--- src/rtl/maze_render_pkg.sv ---
// Shared constants, region enum and stage bundles
// for the maze pixel colour pipeline.
package maze_render_pkg;

  localparam logic [11:0] BG   = 12'h00F;
  localparam logic [11:0] WALL = 12'hF00;

  localparam int TOP   = 3;
  localparam int BOT   = 2;
  localparam int LEFT  = 1;
  localparam int RIGHT = 0;

  localparam int PIPE_LAT = 3;

  typedef enum logic [1:0] {
    RG_ID,
    RG_SPR,
    RG_WALL,
    RG_BG
  } region_e;

  typedef struct packed {
    logic        in_id;
    logic        spr_hit;
    logic [11:0] spr_rgb;
    logic        y_ge;
  } s1_t;

  typedef struct packed {
    logic        in_id;
    logic        spr_hit;
    logic [11:0] spr_rgb;
    logic        in_maze;
    logic [10:0] x_in;
    logic [10:0] y_in;
  } s2_t;

  function automatic logic wall_hit(
    input logic [3:0]  w,
    input logic [10:0] xi,
    input logic [10:0] yi,
    input logic [10:0] tw,
    input logic [10:0] th,
    input logic [10:0] m
  );
    return (w[TOP]   && yi <  m)      ||
           (w[BOT]   && yi >= th - m) ||
           (w[LEFT]  && xi <  m)      ||
           (w[RIGHT] && xi >= tw - m);
  endfunction

endpackage

--- src/rtl/maze_render_pipe_tile_tracker.sv ---
// Incremental tile column/row tracker; registered state
// describes the pixel sampled on the previous edge.
module maze_tile_tracker
  import maze_render_pkg::*;
#(
  parameter int TILE_W   = 40,
  parameter int TILE_H   = 40,
  parameter int NUM_COLS = 20,
  parameter int NUM_ROWS = 15,
  parameter int MAZE_Y0  = 100
) (
  input  logic        clk,
  input  logic        rst,
  input  logic        pix_valid,
  input  logic [10:0] curr_x,
  input  logic [10:0] curr_y,
  output logic [5:0]  col,
  output logic [5:0]  row,
  output logic [10:0] x_in,
  output logic [10:0] y_in
);

  localparam logic [10:0] X_LAST = 11'(TILE_W - 1);
  localparam logic [10:0] Y_LAST = 11'(TILE_H - 1);
  localparam logic [10:0] Y0     = 11'(MAZE_Y0);
  localparam logic [5:0]  C_SAT  = 6'(NUM_COLS);
  localparam logic [5:0]  R_SAT  = 6'(NUM_ROWS);

  always_ff @(posedge clk or negedge rst) begin
    if (!rst) begin
      col  <= '0;
      row  <= '0;
      x_in <= '0;
      y_in <= '0;
    end else if (pix_valid) begin
      if (curr_x == '0) begin
        col  <= '0;
        x_in <= '0;
        if (curr_y == Y0) begin
          row  <= '0;
          y_in <= '0;
        end else if (curr_y > Y0) begin
          if (y_in == Y_LAST) begin
            y_in <= '0;
            if (row != R_SAT)
              row <= row + 6'd1;
          end else begin
            y_in <= y_in + 11'd1;
          end
        end
      end else begin
        if (x_in == X_LAST) begin
          x_in <= '0;
          if (col != C_SAT)
            col <= col + 6'd1;
        end else begin
          x_in <= x_in + 11'd1;
        end
      end
    end
  end

endmodule

--- src/rtl/maze_render_pipe.sv ---
// Three-stage maze pixel colour pipeline: ID image,
// sprites, tile walls and background, fixed priority.
module maze_render_pipe
  import maze_render_pkg::*;
#(
  parameter int TILE_W      = 40,
  parameter int TILE_H      = 40,
  parameter int NUM_COLS    = 20,
  parameter int NUM_ROWS    = 15,
  parameter int WALL_MARGIN = 4,
  parameter int MAZE_Y0     = 100,
  parameter int NUM_LEVELS  = 2,
  parameter int NUM_SPR     = 2,
  parameter int SPR_SIZE    = 10,
  parameter int ID_X0       = 1350,
  parameter int ID_Y0       = 120,
  parameter int ID_W        = 128,
  parameter int ID_H        = 64
) (
  input  logic                   clk,
  input  logic                   rst,
  input  logic                   pix_valid,
  input  logic [10:0]            curr_x,
  input  logic [10:0]            curr_y,
  input  logic [1:0]             level_select,
  input  logic [11*NUM_SPR-1:0]  spr_x,
  input  logic [11*NUM_SPR-1:0]  spr_y,
  input  logic [12*NUM_SPR-1:0]  spr_rgb,
  output logic [1:0]             wall_lvl,
  output logic [4:0]             wall_row,
  output logic [4:0]             wall_col,
  input  logic [3:0]             walls_in,
  output logic [12:0]            id_addr,
  input  logic [11:0]            id_pixel,
  output logic [3:0]             draw_r,
  output logic [3:0]             draw_g,
  output logic [3:0]             draw_b,
  output logic                   draw_valid
);

  localparam int ID_SH = $clog2(ID_W);

  logic [5:0]          col;
  logic [5:0]          row;
  logic [10:0]         x_in;
  logic [10:0]         y_in;
  logic [1:0]          level_q;
  logic [PIPE_LAT-1:0] vld;
  s1_t                 s1;
  s2_t                 s2;

  maze_tile_tracker #(
    .TILE_W   (TILE_W),
    .TILE_H   (TILE_H),
    .NUM_COLS (NUM_COLS),
    .NUM_ROWS (NUM_ROWS),
    .MAZE_Y0  (MAZE_Y0)
  ) u_tracker (
    .clk       (clk),
    .rst       (rst),
    .pix_valid (pix_valid),
    .curr_x    (curr_x),
    .curr_y    (curr_y),
    .col       (col),
    .row       (row),
    .x_in      (x_in),
    .y_in      (y_in)
  );

  logic [11:0] x12;
  logic [11:0] y12;
  logic        in_id_c;
  logic [12:0] dx;
  logic [12:0] dy;
  logic [12:0] addr_c;
  logic        frame_start;

  assign x12 = {1'b0, curr_x};
  assign y12 = {1'b0, curr_y};

  assign in_id_c = x12 >= 12'(ID_X0)
                && x12 <  12'(ID_X0 + ID_W)
                && y12 >= 12'(ID_Y0)
                && y12 <  12'(ID_Y0 + ID_H);

  assign dx     = 13'(curr_x) - 13'(ID_X0);
  assign dy     = 13'(curr_y) - 13'(ID_Y0);
  assign addr_c = (dy << ID_SH) + dx;

  assign frame_start = pix_valid
                    && curr_x == '0
                    && curr_y == '0;

  logic        spr_hit_c;
  logic [11:0] spr_col_c;

  // Walk from the highest index down so sprite 0 wins.
  always_comb begin
    spr_hit_c = 1'b0;
    spr_col_c = '0;
    for (int i = NUM_SPR - 1; i >= 0; i--) begin
      if (x12 >= {1'b0, spr_x[11*i +: 11]}
       && x12 <  {1'b0, spr_x[11*i +: 11]} + 12'(SPR_SIZE)
       && y12 >= {1'b0, spr_y[11*i +: 11]}
       && y12 <  {1'b0, spr_y[11*i +: 11]} + 12'(SPR_SIZE)) begin
        spr_hit_c = 1'b1;
        spr_col_c = spr_rgb[12*i +: 12];
      end
    end
  end

  always_ff @(posedge clk or negedge rst) begin
    if (!rst) begin
      vld     <= '0;
      s1      <= '0;
      id_addr <= '0;
      level_q <= '0;
    end else begin
      vld        <= {vld[PIPE_LAT-2:0], pix_valid};
      s1.in_id   <= pix_valid & in_id_c;
      s1.spr_hit <= pix_valid & spr_hit_c;
      s1.spr_rgb <= spr_col_c;
      s1.y_ge    <= y12 >= 12'(MAZE_Y0);
      id_addr    <= (pix_valid && in_id_c) ? addr_c : '0;
      if (frame_start)
        level_q <= level_select;
    end
  end

  assign wall_lvl = level_q;
  assign wall_row = row[4:0];
  assign wall_col = col[4:0];

  logic lvl_ok;
  logic in_maze_c;

  assign lvl_ok    = int'(level_q) < NUM_LEVELS;
  assign in_maze_c = s1.y_ge
                  && col < 6'(NUM_COLS)
                  && row < 6'(NUM_ROWS)
                  && lvl_ok;

  always_ff @(posedge clk or negedge rst) begin
    if (!rst) begin
      s2 <= '0;
    end else begin
      s2.in_id   <= s1.in_id;
      s2.spr_hit <= s1.spr_hit;
      s2.spr_rgb <= s1.spr_rgb;
      s2.in_maze <= vld[0] & in_maze_c;
      s2.x_in    <= x_in;
      s2.y_in    <= y_in;
    end
  end

  region_e     rg;
  logic [11:0] col_c;
  logic        hit_c;

  assign hit_c = wall_hit(walls_in, s2.x_in, s2.y_in,
                          11'(TILE_W), 11'(TILE_H),
                          11'(WALL_MARGIN));

  always_comb begin
    rg = RG_BG;
    if (s2.in_id)
      rg = RG_ID;
    else if (s2.spr_hit)
      rg = RG_SPR;
    else if (s2.in_maze && hit_c)
      rg = RG_WALL;
    unique case (rg)
      RG_ID:   col_c = id_pixel;
      RG_SPR:  col_c = s2.spr_rgb;
      RG_WALL: col_c = WALL;
      default: col_c = BG;
    endcase
    if (!vld[1])
      col_c = '0;
  end

  always_ff @(posedge clk or negedge rst) begin
    if (!rst) begin
      draw_r <= '0;
      draw_g <= '0;
      draw_b <= '0;
    end else begin
      draw_r <= col_c[11:8];
      draw_g <= col_c[7:4];
      draw_b <= col_c[3:0];
    end
  end

  assign draw_valid = vld[PIPE_LAT-1];

endmodule

--- config.mk ---
export PLATFORM = ihp-sg13g2
export DESIGN_NAME = maze_render_pipe
export DESIGN_NICKNAME = d
export VERILOG_FILES = /design/src/rtl/maze_render_pkg.sv /design/src/rtl/maze_render_pipe_tile_tracker.sv /design/src/rtl/maze_render_pipe.sv
export SDC_FILE = /design/constraint.sdc
export NUM_CORES = 1
export LEC_CHECK = 0
export ABC_AREA = 1
export BUFFER_PORTS_ARGS = -buffer_cell sg13g2_buf_2
export CORE_MARGIN = 24
export CORE_UTILIZATION = 57
export CTS_CLUSTER_SIZE = 7
export DETAILED_ROUTE_END_ITERATION = 16
export PLACE_DENSITY = 0.88
export RECOVER_POWER = 25
export SLEW_MARGIN = 20
export SYNTH_ARGS = -nofsm -noshare
export SYNTH_HDL_FRONTEND = slang
export SYNTH_HIERARCHICAL = 1
export SYNTH_SLANG_ARGS = --single-unit
--- constraint.sdc ---
create_clock -name clk -period 1.7 [get_ports clk]
set_input_delay 0.17 -clock clk [delete_from_list [all_inputs] [get_ports clk]]
set_output_delay 0.17 -clock clk [all_outputs]
set_load 0.05 [all_outputs]
--- ihp-sg13g2_excerpts/config.mk ---
# Some lines of ihp-sg13g2/config.mk
# The design's config.mk overrides what is set with ?=.
export DONT_USE_CELLS += \
sg13g2_lgcp_1 \
sg13g2_sighold \
sg13g2_slgcp_1 \
sg13g2_dfrbp_2
export IO_PLACER_V ?= Metal2
export IO_PLACER_H ?= Metal3
export MIN_ROUTING_LAYER    ?= Metal2
export MAX_ROUTING_LAYER    ?= Metal5
--- ihp-sg13g2_excerpts/tech.lef ---
# Some lines of ihp-sg13g2/lef/sg13g2_tech.lef
LAYER Metal1
  TYPE ROUTING ;
  DIRECTION HORIZONTAL ;
  PITCH 0.42 ;
  WIDTH 0.16 ;
END Metal1
LAYER Metal2
  TYPE ROUTING ;
  DIRECTION VERTICAL ;
  PITCH 0.48 ;
  WIDTH 0.20 ;
END Metal2
LAYER Metal3
  TYPE ROUTING ;
  DIRECTION HORIZONTAL ;
  PITCH 0.42 ;
  WIDTH 0.20 ;
END Metal3
LAYER Metal4
  TYPE ROUTING ;
  DIRECTION VERTICAL ;
  PITCH 0.48 ;
  WIDTH 0.20 ;
END Metal4
LAYER Metal5
  TYPE ROUTING ;
  DIRECTION HORIZONTAL ;
  PITCH 0.42 ;
  WIDTH 0.20 ;
END Metal5
# Some lines of ihp-sg13g2/lef/sg13g2_stdcell.lef
SITE CoreSite
  CLASS CORE ;
  SIZE 0.48 BY 3.78 ;
END CoreSite
--- ihp-sg13g2_excerpts/setRC.tcl ---
# Some lines of ihp-sg13g2/setRC.tcl
# Resistance in kohm and capacitance in pF, per um of wire. Final timing uses extracted values instead.
set_layer_rc -layer Metal2 -resistance 2.53519E-03 -capacitance 1.69121E-04
set_layer_rc -layer Metal3 -resistance 1.54329E-03 -capacitance 1.82832E-04
set_layer_rc -layer Metal4 -resistance 6.31424E-04 -capacitance 1.66454E-04
set_layer_rc -layer Metal5 -resistance 6.84051E-04 -capacitance 8.57431E-05
set_wire_rc -signal -resistance 2.07259E-03 -capacitance 1.73072E-04
set_wire_rc -clock -resistance 2.48603E-03 -capacitance 1.44812E-04
--- ihp-sg13g2_excerpts/cells.lib ---
/* Parts of the Liberty data used for synthesis and timing (excerpt, values as in the source).
   Cells: for some kinds of gate, the type with the most total area after synthesis of run 1. Some
   cells of the worst setup path after synthesis of run 1 are included. Delay tables are given for
   some arcs of that path. The other tables are samples, cut to their first index points. Everything
   else is left out. */
/* ihp-sg13g2/lib/sg13g2_stdcell_typ_1p20V_25C.lib */
library (sg13g2_stdcell_typ_1p20V_25C) {
  delay_model : table_lookup;
  capacitive_load_unit (1,pf);
  leakage_power_unit : "1pW";
  time_unit : "1ns";
  voltage_unit : "1V";
  nom_temperature : 25;
  nom_voltage : 1.2;
  operating_conditions (sg13g2_stdcell_typ_1p20V_25C) {
    process : 1;
    temperature : 25;
    voltage : 1.2;
  }
  power_lut_template (POWER_7x7ds1) {
    variable_1 : input_transition_time;
    variable_2 : total_output_net_capacitance;
  }
  lu_table_template (TIMING_DELAY_7x7ds1) {
    variable_1 : input_net_transition;
    variable_2 : total_output_net_capacitance;
  }
  power_lut_template (passive_POWER_7x1ds1) {
    variable_1 : input_transition_time;
  }
  cell (sg13g2_a21oi_1) {
    area : 9.072;
    cell_leakage_power : 114.477;
    pin (Y) {
      direction : "output";
      function : "!((A1*A2)+B1)";
    }
    pin (A1) {
      direction : "input";
      capacitance : 0.00301392;
      rise_capacitance : 0.00298592;
      fall_capacitance : 0.00304192;
    }
    pin (A2) {
      direction : "input";
      capacitance : 0.00304949;
      rise_capacitance : 0.00309582;
      fall_capacitance : 0.00300316;
    }
    pin (B1) {
      direction : "input";
      capacitance : 0.00287829;
      rise_capacitance : 0.0029488;
      fall_capacitance : 0.00280779;
    }
  }
  cell (sg13g2_buf_8) {
    area : 23.5872;
    pin (X) {
      direction : "output";
      function : "A";
      timing () {
        related_pin : "A";
        timing_sense : positive_unate;
        timing_type : combinational;
        cell_rise (TIMING_DELAY_7x7ds1) {
          index_1 ("0.0186, 0.0966, 0.174, 0.3294, 0.6408, 1.263, 2.5074");
          index_2 ("0.001, 0.1872, 0.312, 0.5184, 0.864, 1.44, 2.4");
          values ( \
            "0.0558704, 0.128711, 0.172578, 0.244419, 0.365035, 0.565099, 0.898737", \
            "0.0936785, 0.167695, 0.211413, 0.283443, 0.403843, 0.604508, 0.938082", \
            "0.118276, 0.194256, 0.23788, 0.309986, 0.430223, 0.630608, 0.964049", \
            "0.153844, 0.234287, 0.277558, 0.348997, 0.468887, 0.668695, 1.00243", \
            "0.202884, 0.292883, 0.335451, 0.406911, 0.526009, 0.725633, 1.05896", \
            "0.269509, 0.377137, 0.419155, 0.489546, 0.608051, 0.806617, 1.13888", \
            "0.359444, 0.487487, 0.536873, 0.606497, 0.725066, 0.923544, 1.25452" \
          );
        }
      }
    }
    pin (A) {
      direction : "input";
      capacitance : 0.00856578;
      rise_capacitance : 0.00870885;
      fall_capacitance : 0.00842272;
    }
  }
  cell (sg13g2_dfrbpq_1) {
    area : 48.9888;
    cell_leakage_power : 510.516;
    pin (Q) {
      direction : "output";
      function : "IQ";
    }
    pin (CLK) {
      direction : "input";
      capacitance : 0.00276968;
      rise_capacitance : 0.00296935;
      fall_capacitance : 0.00253673;
      internal_power () {
        rise_power (passive_POWER_7x1ds1) {
          index_1 ("0.0186, 0.0966");
          values ( \
            "0.0110468, 0.0106605" \
          );
        }
      }
    }
    pin (D) {
      direction : "input";
      capacitance : 0.00141962;
      rise_capacitance : 0.00140953;
      fall_capacitance : 0.00142972;
    }
    pin (RESET_B) {
      direction : "input";
      capacitance : 0.00508666;
      rise_capacitance : 0.00509659;
      fall_capacitance : 0.00507838;
    }
    ff (IQ,IQN) {
      clear : "RESET_B'";
      clocked_on : "CLK";
      next_state : "D";
    }
  }
  cell (sg13g2_inv_1) {
    area : 5.4432;
    cell_leakage_power : 63.0032;
    pin (Y) {
      direction : "output";
      function : "!(A)";
    }
    pin (A) {
      direction : "input";
      capacitance : 0.00286745;
      rise_capacitance : 0.0029192;
      fall_capacitance : 0.00281571;
    }
  }
  cell (sg13g2_nand2_1) {
    area : 7.2576;
    cell_leakage_power : 81.2456;
    pin (Y) {
      direction : "output";
      function : "!(A*B)";
      internal_power () {
        related_pin : "B";
        rise_power (POWER_7x7ds1) {
          index_1 ("0.0186, 0.0966");
          index_2 ("0.001, 0.0234, 0.039");
          values ( \
            "0.00191815, 0.00206323, 0.00203896", \
            "0.00176814, 0.00192937, 0.00193448" \
          );
        }
      }
    }
    pin (A) {
      direction : "input";
      capacitance : 0.00288593;
      rise_capacitance : 0.00292764;
      fall_capacitance : 0.00284422;
    }
    pin (B) {
      direction : "input";
      capacitance : 0.00297812;
      rise_capacitance : 0.00309603;
      fall_capacitance : 0.0028602;
    }
  }
  cell (sg13g2_nor2_1) {
    area : 7.2576;
    cell_leakage_power : 82.9235;
    pin (Y) {
      direction : "output";
      function : "!(A+B)";
    }
    pin (A) {
      direction : "input";
      capacitance : 0.00304068;
      rise_capacitance : 0.00301218;
      fall_capacitance : 0.00306918;
    }
    pin (B) {
      direction : "input";
      capacitance : 0.00291906;
      rise_capacitance : 0.00299277;
      fall_capacitance : 0.00284534;
    }
  }
  cell (sg13g2_nor2_2) {
    area : 10.8864;
    pin (Y) {
      direction : "output";
      function : "!(A+B)";
      timing () {
        related_pin : "A";
        timing_sense : negative_unate;
        timing_type : combinational;
        cell_rise (TIMING_DELAY_7x7ds1) {
          index_1 ("0.0186, 0.0966, 0.174, 0.3294, 0.6408, 1.263, 2.5074");
          index_2 ("0.001, 0.0234, 0.039, 0.0648, 0.108, 0.18, 0.3");
          values ( \
            "0.0393946, 0.106203, 0.15156, 0.226241, 0.351065, 0.55913, 0.905332", \
            "0.0627281, 0.136898, 0.183051, 0.258155, 0.383367, 0.591488, 0.938075", \
            "0.0745904, 0.16073, 0.209575, 0.286174, 0.411712, 0.620061, 0.966714", \
            "0.0886413, 0.198483, 0.254663, 0.338018, 0.468399, 0.678387, 1.02547", \
            "0.103554, 0.253653, 0.325128, 0.424193, 0.570256, 0.792368, 1.14477", \
            "0.12346, 0.326083, 0.422011, 0.551189, 0.728166, 0.984079, 1.36435", \
            "0.151259, 0.4223, 0.551574, 0.725507, 0.961217, 1.27751, 1.72753" \
          );
        }
      }
    }
    pin (A) {
      direction : "input";
      capacitance : 0.00580332;
      rise_capacitance : 0.0057576;
      fall_capacitance : 0.00584904;
    }
    pin (B) {
      direction : "input";
      capacitance : 0.00560432;
      rise_capacitance : 0.00575112;
      fall_capacitance : 0.00545751;
    }
  }
}
-- Word-level counts from Yosys, hierarchy flattened
Cells that the tools add are included.
- add/sub/neg operators: 11
- $lt $le $gt $ge: 21
- eq/ne operators: 7
- multiplexer cells: 22
- bitwise logic cells: 3
- reduce and logical (&&, ||, !) cells: 34
- operators with widths (cell ; number):
    11-bit two-way mux ; 5
    11-bit by 4-bit adder with 12-bit output, second input constant ; 4
    11-bit by 12-bit < comparator with 1-bit output ; 4
    11-bit greater-or-equal comparator ; 4
    6-bit two-way mux ; 7
    12-bit two-way mux ; 3
    12-bit one-hot mux with 3 select lines ; 1
    11-bit by 1-bit adder with 11-bit output, second input constant ; 2
    11-bit by 6-bit == test with 1-bit output, second input constant ; 2
    11-bit by 6-bit greater-or-equal comparator with 1-bit output, second input constant ; 2
    11-bit by 7-bit greater-or-equal comparator with 1-bit output, second input constant ; 2
    11-bit logical NOT ; 2
    11-bit by 3-bit < comparator with 1-bit output, second input constant ; 2
    1-bit logical AND ; 20
    13-bit adder ; 1
    13-bit two-way mux ; 1
    6-bit by 1-bit adder with 6-bit output, second input constant ; 2
    11-bit by 11-bit subtractor with 12-bit output, second input constant ; 1
    11-bit by 7-bit == test with 1-bit output, second input constant ; 1
    11-bit greater-or-equal comparator, second input constant ; 1
    11-bit by 7-bit greater-than comparator with 1-bit output, second input constant ; 1
    11-bit < comparator, second input constant ; 1
    11-bit by 8-bit < comparator with 1-bit output, second input constant ; 1
    2-bit nonzero test ; 5
    other kinds (15) ; 23
- bits in registers: 116
- bits of input ports: 111
- output and inout port bits: 38
- logic and storage cells: 118

-- Logic depth before layout (Yosys ltp)
Gate-level depths: netlist of run 1.
- word-level depth: 12
- depth in mapped cells: 19
- mapped depth without buffers: 19

-- By module
The synthesis of run 1 kept the hierarchy.
- modules (own cells, without submodules) (module ; times used ; cells each ; area each (um^2) ; sequential area each (um^2)):
    maze_render_pipe ; 1 ; 680 ; 8965.7 ; 3821.1
    maze_tile_tracker ; 1 ; 257 ; 3530.8 ; 1665.6

-- Worst setup path before layout of run 1
Ideal clock, no wire load.
- path type: input-to-reg
- start point: in spr_x[1]
- end point: reg s1[10] (netlist name)
- library setup time: 0.117 ns
- arrival time: 1.372 ns
- data required time: 1.583 ns
- setup slack: 0.211 ns
- stages: 14
- path buffers: 1
- path through: nand2_2 > nand2_2 > nand3_1 > nor2_2 > nand3_1 > o21ai_1 > inv_1 > a21oi_1 > nand3_1 > nor2_2 > buf_8 > nor2b_2 > nor2_2 > nor2_2
- longest elaborated chain between the ends: 6
- elaborated cells on any way between the ends: 7
- those cells by class: 1 x add/sub; 2 x order compare; 1 x mux; 3 x reduce/logical
- ends and longest elaborated chain (item ; line ; source):
    from (decl) ; maze_render_pipe.sv:26 ; input logic [11*NUM_SPR-1:0] spr_x,
    11-bit by 4-bit adder with 12-bit output ; maze_render_pipe.sv:103 ; && x12 < {1'b0, spr_x[11*i +: 11]} + 12'(SPR_SIZE)
    11-bit by 12-bit < comparator with 1-bit output ; maze_render_pipe.sv:103 ;
    1-bit logical AND (*) ; maze_render_pipe.sv:103 ;
    1-bit logical AND (*) ; maze_render_pipe.sv:104 ; && y12 >= {1'b0, spr_y[11*i +: 11]}
    1-bit logical AND (*) ; maze_render_pipe.sv:105 ; && y12 < {1'b0, spr_y[11*i +: 11]} + 12'(SPR_SIZE)) begin
    12-bit two-way mux (*) ; maze_render_pipe.sv:102 ; if (x12 >= {1'b0, spr_x[11*i +: 11]}
    net spr_col_c[9] ; maze_render_pipe.sv:95 ; logic [11:0] spr_col_c;
    to (decl) ; maze_render_pipe.sv:49 ; s1_t s1;
The timed path passes the listed nets; every way through them passes the cells marked *.
A chain may end at the register's enable or synchronous reset.

-- Worst setup path in the final report of run 1
- start point: in spr_x[1]
- end point: reg s1[9] (netlist name)
Same word-level chain as after synthesis.

-- Cells and area after synthesis of run 1, for the excerpt's cell types
- instances and area (cell type ; number ; area (um^2)):
    dfrbpq_1 ; 112 ; 5486.7
    nand2_1 ; 199 ; 1444.3
    nor2_1 ; 122 ; 885.4
    a21oi_1 ; 69 ; 626.0
    inv_1 ; 107 ; 582.4
    nor2_2 ; 26 ; 283.0
    buf_8 ; 4 ; 94.3
    other types (27) ; 298 ; 3094.3
    total ; 937 ; 12496.5

-- Slew, load and delay along the worst setup path after synthesis of run 1
Ideal clock, no wire load.
- path type: input-to-reg
- input arrival: 0.1700 ns
- arc by arc (cell type ; arc ; edges ; slew at the input (ns) ; fanout ; output load (pF) ; cell delay (ns)):
    nand2_2 ; B -> Y ; rise -> fall ; 0.0000 ; 2 ; 0.0106 ; 0.0480
    nand2_2 ; A -> Y ; fall -> rise ; 0.0408 ; 3 ; 0.0111 ; 0.0418
    nand3_1 ; A -> Y ; rise -> fall ; 0.0364 ; 4 ; 0.0165 ; 0.1461
    nor2_2 ; B -> Y ; fall -> rise ; 0.1581 ; 2 ; 0.0058 ; 0.0807
    nand3_1 ; A -> Y ; rise -> fall ; 0.0659 ; 3 ; 0.0110 ; 0.1236
    o21ai_1 ; A2 -> Y ; fall -> rise ; 0.1188 ; 2 ; 0.0060 ; 0.1313
    inv_1 ; A -> Y ; rise -> fall ; 0.1082 ; 1 ; 0.0028 ; 0.0479
    a21oi_1 ; B1 -> Y ; fall -> rise ; 0.0320 ; 1 ; 0.0031 ; 0.0616
    nand3_1 ; C -> Y ; rise -> fall ; 0.0646 ; 3 ; 0.0124 ; 0.1430
    nor2_2 ; A -> Y ; fall -> rise ; 0.1261 ; 5 ; 0.0235 ; 0.1462
    buf_8 ; A -> X ; rise -> rise ; 0.1208 ; 10 ; 0.0581 ; 0.1243
    nor2b_2 ; A -> Y ; rise -> fall ; 0.0459 ; 1 ; 0.0055 ; 0.0332
    nor2_2 ; B -> Y ; fall -> rise ; 0.0260 ; 1 ; 0.0058 ; 0.0478
    nor2_2 ; B -> Y ; rise -> fall ; 0.0432 ; 1 ; 0.0014 ; 0.0264
- arrival time: 1.3718 ns
- data required time: 1.5827 ns
- setup slack: 0.2110 ns

==> results of run 1 <==
[flip-flops by register name, indices dropped and copies added, names as in the netlist]
register	count
wall_lvl	2
u_tracker/x_in	11
s2	33
s1	15
id_addr	13
draw_b	4
u_tracker/col	6
u_tracker/row	6
draw_g	4
draw_r	4
vld	3
u_tracker/y_in	11
[area by class of cell]
type	instances	area, um^2
clock buffer	17	749
fill	1028	6320
inverter	112	626
multi-input combinational	691	6130
sequential	112	5490
timing repair buffer	219	1920
[metal layers]
metal	track usage	wire [um]	up-vias
Metal1	-	-	3564
Metal2	0.240	14400	2945
Metal3	0.132	10800	250
Metal4	0.00263	1230	0
Metal5	0	0	-
[cell families (layout without fill, tap and decap cells)]
family,after synthesis,in the layout
xor gates and xnor gates,28,28
AOI/OAI and AO/OA,145,145
buffers and inverters,134,348
and+or+nand+nor,516,516
DFF,112,112
muxes,2,2
[worst reg2reg max path: cells and delay by family (launching register included)]
family	cells	stage delay, ns
simple gates	8	1.04
flops	1	0.20
[worst paths after layout]
kind,endpoint,startpoint,cells past startpoint,slack [ns]
setup / recovery,s1[9]$_DFF_PN0_,spr_x[1],14,0.25
hold / removal,s1[12]$_DFF_PN0_,spr_rgb[11],3,0.05
setup reg to reg,u_tracker/x_in[9]$_DFFE_PN0P_,u_tracker/x_in[0]$_DFFE_PN0P_,8,0.35
hold reg to reg,s2[26]$_DFF_PN0_,s1[4]$_DFF_PN0_,0,0.19
max in group asynchronous,u_tracker/y_in[7]$_DFFE_PN0P_,rst,4,0.87
min in group asynchronous,draw_g[3]$_DFF_PN0_,rst,1,0.22
[per-stage QoR]
stage	area [um^2]	util	setup TNS, ns	instances	setup slack, ns
after global routing	14900	0.702	0	1151	0.0991
after global placement	14200	0.667	0	1134	0.0587
final	14900	0.702	0	1151	0.247
after CTS	14900	0.703	0	1151	0.276
after detailed placement	14200	0.667	-0.162	1134	-0.0382
after floorplan	12500	-	0	937	0.211
[where the power goes]
| group | internal, mW | switching [mW] |
|---|---|---|
| Sequential | 3.77 | 0.0730 |
| Combinational | 0.314 | 0.454 |
| Clock | 1.41 | 0.698 |
| Total | 5.49 | 1.22 |
[cells in the final DEF (no fill, tap or decap), types with 5 or more instances in the layout]
master,synthesis,final
nand2_1,199,199
xor2_1,7,7
a21oi_1,69,69
nand4_1,16,16
buf_2,3,151
o21ai_1,40,40
dfrbpq_1,112,112
a22oi_1,28,28
inv_1,107,107
and2_1,6,6
buf_16,0,16
nor3_1,41,41
nand3_1,45,45
buf_1,12,64
nand2b_1,12,12
nor4_1,6,6
xnor2_1,21,21
nand2_2,11,11
nor2_2,26,26
nor2_1,122,122
nor2b_1,11,11
nor2b_2,10,10
nand3b_1,5,5
==> results.md, run 1 <==
- Routed Antenna Nets: 0
- Tcrit/Tclk final: 0.854
- Root Buffer: buf_8
- CP max FO: 8
- Top_reg_cell synth: dfrbpq_1
- Num CTS Buffers: 17
- Peak supply drop: 11.1 mV
- Power Density: 450 mW/mm^2
- Slew at the pin closest to its max-slew limit: 0.331 ns
- Final number of setup-violating endpoints: 0
- Unrepaired setup endpoints after global routing: false
- Area share of the leading cell type in the synthesized netlist: 0.439
- Post-Synthesis Cells: 937
- Xor and xnor fraction of the mapped netlist area: 0.0325
- Run status: finished with violations
- Clk sinks: 112
- Post-synthesis mux area share: 0.00290
- Worst path top cell family by delay: simple AND/OR/NAND/NOR gates
- Post-DR wirelength/cell: around 23 um
- First DRT Iteration DRCs: 477
- H-tree Lvls: 4
- Vias per cell: 5.87
- Residual DRC: 0
- Cell with the largest stage delay on the worst path: nand3_1
- Clock transition at the registers of the reported paths: 0.03 ns
- GRT Util Overall: 0.0907
- Failing checks: fanout limit
- Worst min-delay path class: in -> reg
- CP arrival: 1.63 ns
- Critical Path Sink Type: flop
- Relative slew slack: 0.868
- Number of global-route vias before repair: 6385
- Cell taking the most area after synthesis: dfrbpq_1
- Syn Area/Cell: 13.3 um^2
- Die W: 196 um
- # diodes: 0
- Cell Area, Synth: 0.0125 mm^2
- CORE AREA: 0.0212 mm^2
- CP Class: in -> reg
- Die Y-Extent: 196 um
- CTS Buffer Depth: 2
- Insertion delay to the later sink of the worst-skew pair: roughly 0.30 ns
- Starting Density: 0.589
- RePlAce Congestion: 0.595
- Num rows: 38
- Complex-gate fraction of the synthesized area: 0.112
- Total power: 6.71 mW
- Vias: 6759
- Slew Viols, Final: 0
- Top cells by area, synth: dfrbpq_1 44%, nand2_1 12%, nor2_1 7.1%
- First-pass GRT wire length: 40.7 mm
- CP Data Required Time: 1.88 ns
- Main combinational cell family by area after synthesis: simple AND/OR/NAND/NOR gates
- WL final: about 26 mm
- Hold Worst Slack: 0.0531 ns
- Post-synthesis simple-gate area fraction: 0.343
- Startpoint type of the worst setup path: primary input
- Initial antenna violation count: 0
- Clk_skew: 0.00908 ns
- Dpl hpwl: 21.9 mm
- Most common cell in the netlist: nand2_1
- Fmax: 0.688 GHz
- Fin. Hold Viols: 0
- Synth top cells by count: 199 x nand2_1, 122 x nor2_1, 112 x dfrbpq_1
- Mapped Nets: 1048
- Pin count of the biggest net entering global routing: 17
- Critical path, cell by cell: buf_2, nand2_2, nand2_2, nand3_1, nor2_2, nand3_1, o21ai_1, inv_1, a21oi_1, nand3_1, buf_1, nor3_1, nor2_2, nor2_2
- Sequential cell area fraction in the yosys report: 0.439
- Post-synth cell types: 34
- Port bufs: 148
- # IOs: 149
- Layout cell share with drive strength beyond 1: 0.198
- Area delta synth->final: 19.3%
- Crit path largest cell delay: 0.20 ns
- Pre-antenna DRT Iters: 5
- Layout Nets: 1264
- Max-fanout violation count: 1
- Post-cts sizing count: 0
- Post-CTS Hold Fix Bufs: 0
- Tmin final: 1.45 ns
- Well Taps: 0
- Warnings, synthesis: 4
- Total grt overflow: 0
- Flops & latches, synth: 112
- Pleak: between 400 and 500 nW
- WP buf/inv: 3
- DIE AREA: between 0.03 and 0.04 mm^2
- Maximum capacitance violations: 0
- # Post-CTS Setup Buffers: 0
- TritonCTS clock tree: built
No activity file was read; power rests on OpenSTA's default activity.
==> inputs of run 2 (changes only) <==
--- a/config.mk
+++ b/config.mk
@@ -5,14 +5,14 @@
 export SDC_FILE = /design/constraint.sdc
 export NUM_CORES = 1
 export LEC_CHECK = 0
-export ABC_AREA = 1
 export BUFFER_PORTS_ARGS = -buffer_cell sg13g2_buf_2
 export CORE_MARGIN = 24
-export CORE_UTILIZATION = 57
+export CORE_UTILIZATION = 58
 export CTS_CLUSTER_SIZE = 7
 export DETAILED_ROUTE_END_ITERATION = 16
 export PLACE_DENSITY = 0.88
 export RECOVER_POWER = 25
+export REMOVE_ABC_BUFFERS = 1
 export SLEW_MARGIN = 20
 export SYNTH_ARGS = -nofsm -noshare
 export SYNTH_HDL_FRONTEND = slang
==> results.md, run 2 <==
- Sequential cell area fraction in the yosys report: 0.391 (was 0.439)
- WP buf/inv: 3 (unchanged)
- CP Class: in -> reg (unchanged)
- # diodes: 0 (unchanged)
- Flops & latches, synth: 112 (unchanged)
- Maximum capacitance violations: 0 (unchanged)
- Number of global-route vias before repair: 7467 (was 6385)
- Fin cells: 1232 (was 1151)
- DIE AREA: 0.0415 mm^2 (was 0.0384 mm^2)
- Area delta synth->final: 18.3% (was 19.3%)
- Worst min-delay path class: in -> reg (unchanged)
- Failing checks: fanout limit (unchanged)
- Relative slew slack: 0.856 (was 0.868)
- Unrepaired setup endpoints after global routing: false (unchanged)
- Worst hold path depth: 2 (was 3)
- Commonest non-fill, non-tap cell in the layout: buf_2 (was nand2_1)
- H-tree Lvls: 4 (unchanged)
- CTS Buffer Depth: 2 (unchanged)
- Port bufs: 148 (unchanged)
- Biggest regs: s2: 33 flops, s1: 15 flops, id_addr: 13 flops (unchanged)
- WL final: 30.7 mm (was 26.4 mm)
- Insertion delay to the later sink of the worst-skew pair: 0.30 ns (about the same)
- Biggest register: s2 (unchanged)
- Run status: finished with violations (unchanged)
- Pin count of the biggest net entering global routing: 17 (unchanged)
- Max-fanout violation count: 1 (unchanged)
- RR Endpoint: draw_b[3]$_DFF_PN0_ (was u_tracker/x_in[9]$_DFFE_PN0P_)
- Num rows: 40 (was 38)
- GRT Util Overall: 0.0969 (was 0.0907)
- CORE AREA: 0.0235 mm^2 (was 0.0212 mm^2)
- Die W: 204 um (was 196 um)
- Cell with the largest stage delay on the worst path: and4_1 (was nand3_1)
- TritonCTS clock tree: built (unchanged)
- Worst Reg-to-Reg Cells: 9 (was 8)
- Slew at the pin closest to its max-slew limit: 0.362 ns (was 0.331 ns)
- Worst path top cell family by delay: simple AND/OR/NAND/NOR gates (unchanged)
- Critical Path Sink Type: flop (unchanged)
- Fmax: 0.655 GHz (was 0.688 GHz)
- Routed Antenna Nets: 0 (unchanged)
- Initial antenna violation count: 0 (unchanged)
- Starting Density: 0.597 (was 0.589)
- Root Buffer: buf_8 (unchanged)
- Clk sinks: 112 (unchanged)
- Layout cell share with drive strength beyond 1: 0.166 (was 0.198)
- Total grt overflow: 0 (unchanged)
- Startpoint type of the worst setup path: primary input (unchanged)
- Clk_skew: 0.00384 ns (was 0.00908 ns)
- Vias: 7940 (was 6759)
- Tcrit/Tclk final: 0.899 (was 0.854)
- Dpl hpwl: 25.4 mm (was 21.9 mm)
- Stages on the worst setup path: 11 (was 14)
- Critical path, cell by cell: buf_2, and4_1, nand4_1, a221oi_1, or3_1, o21ai_1, or4_1, buf_4, buf_1, nor3_1, mux2_1 (was buf_2, nand2_2, nand2_2, nand3_1, nor2_2, nand3_1, o21ai_1, inv_1, a21oi_1, nand3_1, buf_1, nor3_1, nor2_2, nor2_2)
- Layout Nets: 1345 (was 1264)
- Tmin final: 1.53 ns (was 1.45 ns)
- Largest register FFs: 33 (unchanged)
- Warnings, synthesis: 4 (unchanged)
- Syn Area/Cell: 14.5 um^2 (was 13.3 um^2)
- Area share of the leading cell type in the synthesized netlist: 0.391 (was 0.439)
- Fin util: 0.707 (was 0.702)
- CP arrival: 1.70 ns (was 1.63 ns)
- Power Density: 404 mW/mm^2 (was 450 mW/mm^2)
- Top cells by area, synth: dfrbpq_1 39%, o21ai_1 6.4%, a21oi_1 4.4% (was dfrbpq_1 44%, nand2_1 12%, nor2_1 7.1%)
- Peak supply drop: 6.74 mV (was 11.1 mV)
- Fillcell total: 1153 (was 1028)
- Vias per cell: 6.44 (was 5.87)
- Crit path largest cell delay: 0.24 ns (was 0.20 ns)
- Num CTS Buffers: 17 (unchanged)
- Final number of setup-violating endpoints: 0 (unchanged)
- Setup ws final: 0.172 ns (was 0.247 ns)
- Cell taking the most area after synthesis: dfrbpq_1 (unchanged)
- Die Y-Extent: 204 um (was 196 um)
- First DRT Iteration DRCs: 652 (was 477)
- R2R Path Start: s2[6]$_DFF_PN0_ (was u_tracker/x_in[0]$_DFFE_PN0P_)
- Reg2reg setup slack: 0.25 ns (was 0.35 ns)
- Synth top cells by count: 112 x dfrbpq_1, 99 x o21ai_1, 70 x nor2_1 (was 199 x nand2_1, 122 x nor2_1, 112 x dfrbpq_1)
- Residual DRC: 0 (unchanged)
- Post-DR wirelength/cell: 24.9 um (was 23.0 um)
- CP max FO: 8 (unchanged)
- Post-synth cell types: 38 (was 34)
- Top_reg_cell synth: dfrbpq_1 (unchanged)
- Hold Startpoint: level_select[1] (was spr_rgb[11])
- CP Capture Point: s1[7]$_DFF_PN0_ (was s1[9]$_DFF_PN0_)
- Pre-antenna DRT Iters: 5 (unchanged)
- # IOs: 149 (unchanged)
- Slew Viols, Final: 0 (unchanged)
- Clock transition at the registers of the reported paths: 0.03 ns (about the same)
- Post-cts sizing count: 0 (unchanged)
- Pleak: 530 nW (was 489 nW)
- Well Taps: 0 (unchanged)
- Fin. Hold Viols: 0 (unchanged)
- First-pass GRT wire length: 48.1 mm (was 40.7 mm)
- Most common cell in the netlist: dfrbpq_1 (was nand2_1)
- Post-Synthesis Cells: 967 (was 937)
- Post-CTS Hold Fix Bufs: 0 (unchanged)
- Most frequent cells in the layout: 158 x buf_2, 154 x buf_1, 112 x dfrbpq_1 (was 199 x nand2_1, 151 x buf_2, 122 x nor2_1)
- Total power: 6.71 mW (about the same)
- Place WS: -0.117 ns (was -0.0382 ns)
- RePlAce Congestion: 0.554 (was 0.595)
- Cell Area, Synth: 0.0140 mm^2 (was 0.0125 mm^2)
- Placed Instances: 1215 (was 1134)
- # Post-CTS Setup Buffers: 0 (unchanged)
- CP Data Required Time: 1.88 ns (about the same)
- Worst Setup SP: spr_x[18] (was spr_x[1])
[run 2: changes by cell type after synthesis, sizes merged, moves of 15 or more]
| cell | before | now |
|---|---|---|
| a21o | 4 | 27 |
| a221oi | 3 | 22 |
| buf | 22 | 71 |
| inv | 112 | 62 |
| mux2 | 2 | 17 |
| nand2 | 210 | 65 |
| nand2b | 13 | 36 |
| nand4 | 16 | 31 |
| nor2 | 148 | 71 |
| nor2b | 21 | 40 |
| nor4 | 6 | 25 |
| o21ai | 40 | 99 |
[run 2: how the worst min path moves through the flow]
stage | slack [ns] | end
after detailed placement | 0.18 | s2[29]$_DFF_PN0_
after global routing | 0.04 | s1[8]$_DFF_PN0_
after CTS | 0.04 | draw_b[2]$_DFF_PN0_
final | 0.06 | wall_lvl[1]$_DFFE_PN0P_
after global placement | 0.18 | s2[30]$_DFF_PN0_
after floorplan | 0.18 | s2[23]$_DFF_PN0_
[run 2: worst reg2reg max path, delay by kind of cell, from the launching register on]
kind | cells | stage delay (ns)
flops | 1 | 0.16
simple gates | 5 | 0.65
compound gates | 4 | 0.52
[run 2: power by group]
group	internal, mW	switching, mW
clock	1.41	0.677
sequential	3.71	0.0718
combinational	0.368	0.483
total	5.48	1.23
[run 2: routing by layer]
| metal | wire (um) | global-route usage | up-vias |
|---|---|---|---|
| Metal1 | - | - | 4030 |
| Metal5 | 6 | 0 | - |
| Metal4 | 2090 | 0.00719 | 4 |
| Metal3 | 12000 | 0.133 | 370 |
| Metal2 | 16500 | 0.263 | 3536 |
[run 2: stage by stage]
step | instance area, um^2 | hold WS, ns | TNS, ns
finish | 16600 | 0.0617 | 0
CTS | 16600 | 0.0410 | 0
global placement | 15900 | 0.184 | -0.337
global route | 16600 | 0.0437 | 0
detailed placement | 15900 | 0.184 | -0.969
floorplan | 13200 | 0.184 | 0
[run 2: cell families (layout without fill, tap and decap cells)]
group	count (synthesis)	in the layout	share of synthesized area
mux	17	17	0.0220
xor+xnor	36	36	0.0372
simple gates	434	434	0.295
compound gates	235	235	0.170
flops	112	112	0.391
buf+inv	133	398	0.0853
[run 2: final cells by class]
type	count	area [um^2]	share of cell area
multi-input combinational	722	7360	0.443
inverter	62	339	0.0204
sequential	112	5490	0.330
timing repair buffer	319	2680	0.161
clock buffer	17	749	0.0451
==> inputs of run 3 (changes only) <==
--- a/config.mk
+++ b/config.mk
@@ -7,10 +7,12 @@
 export LEC_CHECK = 0
 export BUFFER_PORTS_ARGS = -buffer_cell sg13g2_buf_2
 export CORE_MARGIN = 24
-export CORE_UTILIZATION = 58
+export CORE_UTILIZATION = 59
+export CTS_BUF_LIST = sg13g2_buf_8
 export CTS_CLUSTER_SIZE = 7
 export DETAILED_ROUTE_END_ITERATION = 16
-export PLACE_DENSITY = 0.88
+export GPL_TIMING_DRIVEN = 0
+export PLACE_DENSITY = 0.89
 export RECOVER_POWER = 25
 export REMOVE_ABC_BUFFERS = 1
 export SLEW_MARGIN = 20
==> results.md, run 3 (synthesis results as in run 2) <==
- Crit path largest cell delay: 0.21 ns (was 0.24 ns)
- Final number of setup-violating endpoints: 0 (unchanged)
- CP most frequent cell: buf_8
- Failing checks: fanout limit (unchanged)
- GRT Util Overall: 0.0970 (was 0.0969)
- Routed Antenna Nets: 0 (unchanged)
- Pleak: 543 nW (was 530 nW)
- Power Density: 368 mW/mm^2 (was 404 mW/mm^2)
- CORE AREA: 0.0233 mm^2 (was 0.0235 mm^2)
- Root Buffer: buf_8 (unchanged)
- Total grt overflow: 0 (unchanged)
- Pre-antenna DRT Iters: 4 (was 5)
- Die W: 202 um (was 204 um)
- Fmax: 0.597 GHz (was 0.655 GHz)
- H-tree Lvls: 4 (unchanged)
- Clk sinks: 112 (unchanged)
- Fin. Hold Viols: 0 (unchanged)
- Design area: 0.0161 mm^2 (was 0.0166 mm^2)
- # IOs: 149 (unchanged)
- Reg2reg setup slack: 0.30 ns (was 0.25 ns)
- Peak supply drop: 4.28 mV (was 6.74 mV)
- Run status: finished with violations (unchanged)
- Fin cells: 1175 (was 1232)
- # diodes: 0 (unchanged)
- Layout Nets: 1288 (was 1345)
- Total power: 5.93 mW (was 6.71 mW)
- First DRT Iteration DRCs: 676 (was 652)
- Wl on Metal2: 16.9 mm (was 16.5 mm)
- Starting Density: 0.603 (was 0.597)
- Commonest non-fill, non-tap cell in the layout: buf_2 (unchanged)
- TritonCTS clock tree: built (unchanged)
- Unrepaired setup endpoints after global routing: true (was false)
- Tcrit/Tclk final: 0.985 (was 0.899)
- Max-fanout violation count: 1 (unchanged)
- Most frequent cells in the layout: 156 x buf_2, 112 x dfrbpq_1, 99 x o21ai_1 (was 158 x buf_2, 154 x buf_1, 112 x dfrbpq_1)
- Tmin final: 1.67 ns (was 1.53 ns)
- Sw frac: 0.189 (was 0.183)
- Critical Path Sink Type: flop (unchanged)
- Vias per cell: 6.58 (was 6.44)
- Worst path top cell family by delay: compound AO/OA/AOI/OAI gates (was simple AND/OR/NAND/NOR gates)
- Layout cell share with drive strength beyond 1: 0.194 (was 0.166)
- CP Data Required Time: 1.81 ns (was 1.88 ns)
- Residual DRC: 0 (unchanged)
- Die Y-Extent: 202 um (was 204 um)
- Largest register FFs: 33 (unchanged)
- Startpoint type of the worst setup path: primary input (unchanged)
- Number of global-route vias before repair: 7341 (was 7467)
- Placed Instances: 1130 (was 1215)
- CP arrival: 1.78 ns (was 1.70 ns)
- Slew Viols, Final: 0 (unchanged)
- Clk_skew: 0.00321 ns (was 0.00384 ns)
- Placed cell areas: 0.0152 mm^2 (was 0.0159 mm^2)
- CTS Buffer Depth: 2 (unchanged)
- Dpl hpwl: 24.6 mm (was 25.4 mm)
- Maximum capacitance violations: 0 (unchanged)
- DR WL Metal3: 12.3 mm (was 12.0 mm)
- DIE AREA: 0.0409 mm^2 (was 0.0415 mm^2)
- Worst min-delay path class: in -> reg (unchanged)
- CP max FO: 8 (unchanged)
- Initial antenna violation count: 0 (unchanged)
- Vias: 7733 (was 7940)
- CP Class: in -> reg (unchanged)
- Area delta synth->final: 14.9% (was 18.3%)
- Insertion delay to the later sink of the worst-skew pair: 0.23 ns (was 0.30 ns)
- Cell with the largest stage delay on the worst path: or4_1 (was and4_1)
- Relative slew slack: 0.861 (was 0.856)
- Well Taps: 0 (unchanged)
- Slew at the pin closest to its max-slew limit: 0.349 ns (was 0.362 ns)
- WL final: 31.1 mm (was 30.7 mm)
- RePlAce Congestion: 0.534 (was 0.554)
- Switching power total: 1.12 mW (was 1.23 mW)
- Logic pwr share: 0.147 (was 0.127)
- Num rows: 40 (unchanged)
- Total internal power: 4.81 mW (was 5.48 mW)
- Biggest register: s2 (unchanged)
- Port bufs: 148 (unchanged)
- Pin count of the biggest net entering global routing: 17 (unchanged)
- WP buf/inv: 5 (was 3)
- Num CTS Buffers: 17 (unchanged)
- Post-DR wirelength/cell: 26.5 um (was 24.9 um)
- Critical path, cell by cell: buf_2, buf_8, a21o_1, buf_8, xnor2_1, a221oi_1, a221oi_1, a21oi_1, nor3_1, or4_1, buf_8, buf_8, nor3_2, mux2_1 (was buf_2, and4_1, nand4_1, a221oi_1, or3_1, o21ai_1, or4_1, buf_4, buf_1, nor3_1, mux2_1)
- Clock transition at the registers of the reported paths: 0.03 ns (about the same)
- First-pass GRT wire length: 47.7 mm (was 48.1 mm)
- Reg power frac: 0.635 (was 0.563)
- Routed wl Metal4: 1.93 mm (was 2.09 mm)
- Biggest regs: s2: 33 flops, s1: 15 flops, id_addr: 13 flops (unchanged)
- Clock Power Share: 0.218 (was 0.310)
## run 3: worst register-to-register path, stage by stage, from the launching register on
cell	delay, ns
dfrbpq_1	0.17
nor4_1	0.17
nor2b_1	0.16
nand4_1	0.12
o21ai_1	0.06
a21oi_1	0.05
a21oi_1	0.30
nor3_1	0.12
a21oi_1	0.11
nor2b_1	0.04
## run 3: worst paths after layout
check / depth (start not counted) / startpoint / to
worst max-delay path: 14 / spr_x[12] / s1[6]$_DFF_PN0_
worst min-delay path: 2 / level_select[1] / wall_lvl[1]$_DFFE_PN0P_
worst max register to register: 9 / s2[6]$_DFF_PN0_ / draw_b[1]$_DFF_PN0_
worst min register to register: 0 / s1[11]$_DFF_PN0_ / s2[33]$_DFF_PN0_
max in group asynchronous: 5 / rst / s1[12]$_DFF_PN0_
min in group asynchronous: 3 / rst / s2[21]$_DFF_PN0_
## run 3: power groups by stage
stage	combinational, mW	sequential [mW]	clock, mW
detailed placement	0.779	3.80	0
finish	0.873	3.77	1.29
global route	0.952	3.78	1.42
CTS	0.818	3.77	1.32
floorplan	0.406	3.81	0
global placement	0.712	3.81	0
## run 3: area by class of cell
| class | instances | area (um^2) |
|---|---|---|
| Timing Repair Buffer | 262 | 2450 |
| Inverter | 62 | 341 |
| Multi-Input combinational cell | 722 | 7450 |
| Sequential cell | 112 | 5490 |
| Fill cell | 1137 | 7170 |
| Clock buffer | 17 | 401 |
## run 3: metal layers
layer / track usage / part of all wire
Metal2: 0.262 / 0.54
Metal3: 0.136 / 0.39
Metal4: 0.00489 / 0.062
Metal5: 0 / 0
## run 3: what timing repair did
action | CTS | global route
resized for setup | 22 | 43
pin swaps | 16 | 26
endpoints found under the setup margin | 13 | 20
hold buffers | 0 | 0
setup buffers | 17 | 16
## run 3: metrics by stage
step | setup TNS, ns | utilization | hold slack [ns] | setup WS (ns)
3_3_place_gp | -11.50 | 0.624 | 0.184 | -0.407
3_5_place_dp | -8.91 | 0.650 | 0.184 | -0.648
4_1_cts | 0 | 0.677 | 0.111 | 0.00229
2_1_floorplan | 0 | - | 0.184 | 0.0548
6_report | 0 | 0.692 | 0.127 | 0.0256
5_1_grt | -0.0741 | 0.692 | 0.0997 | -0.0236
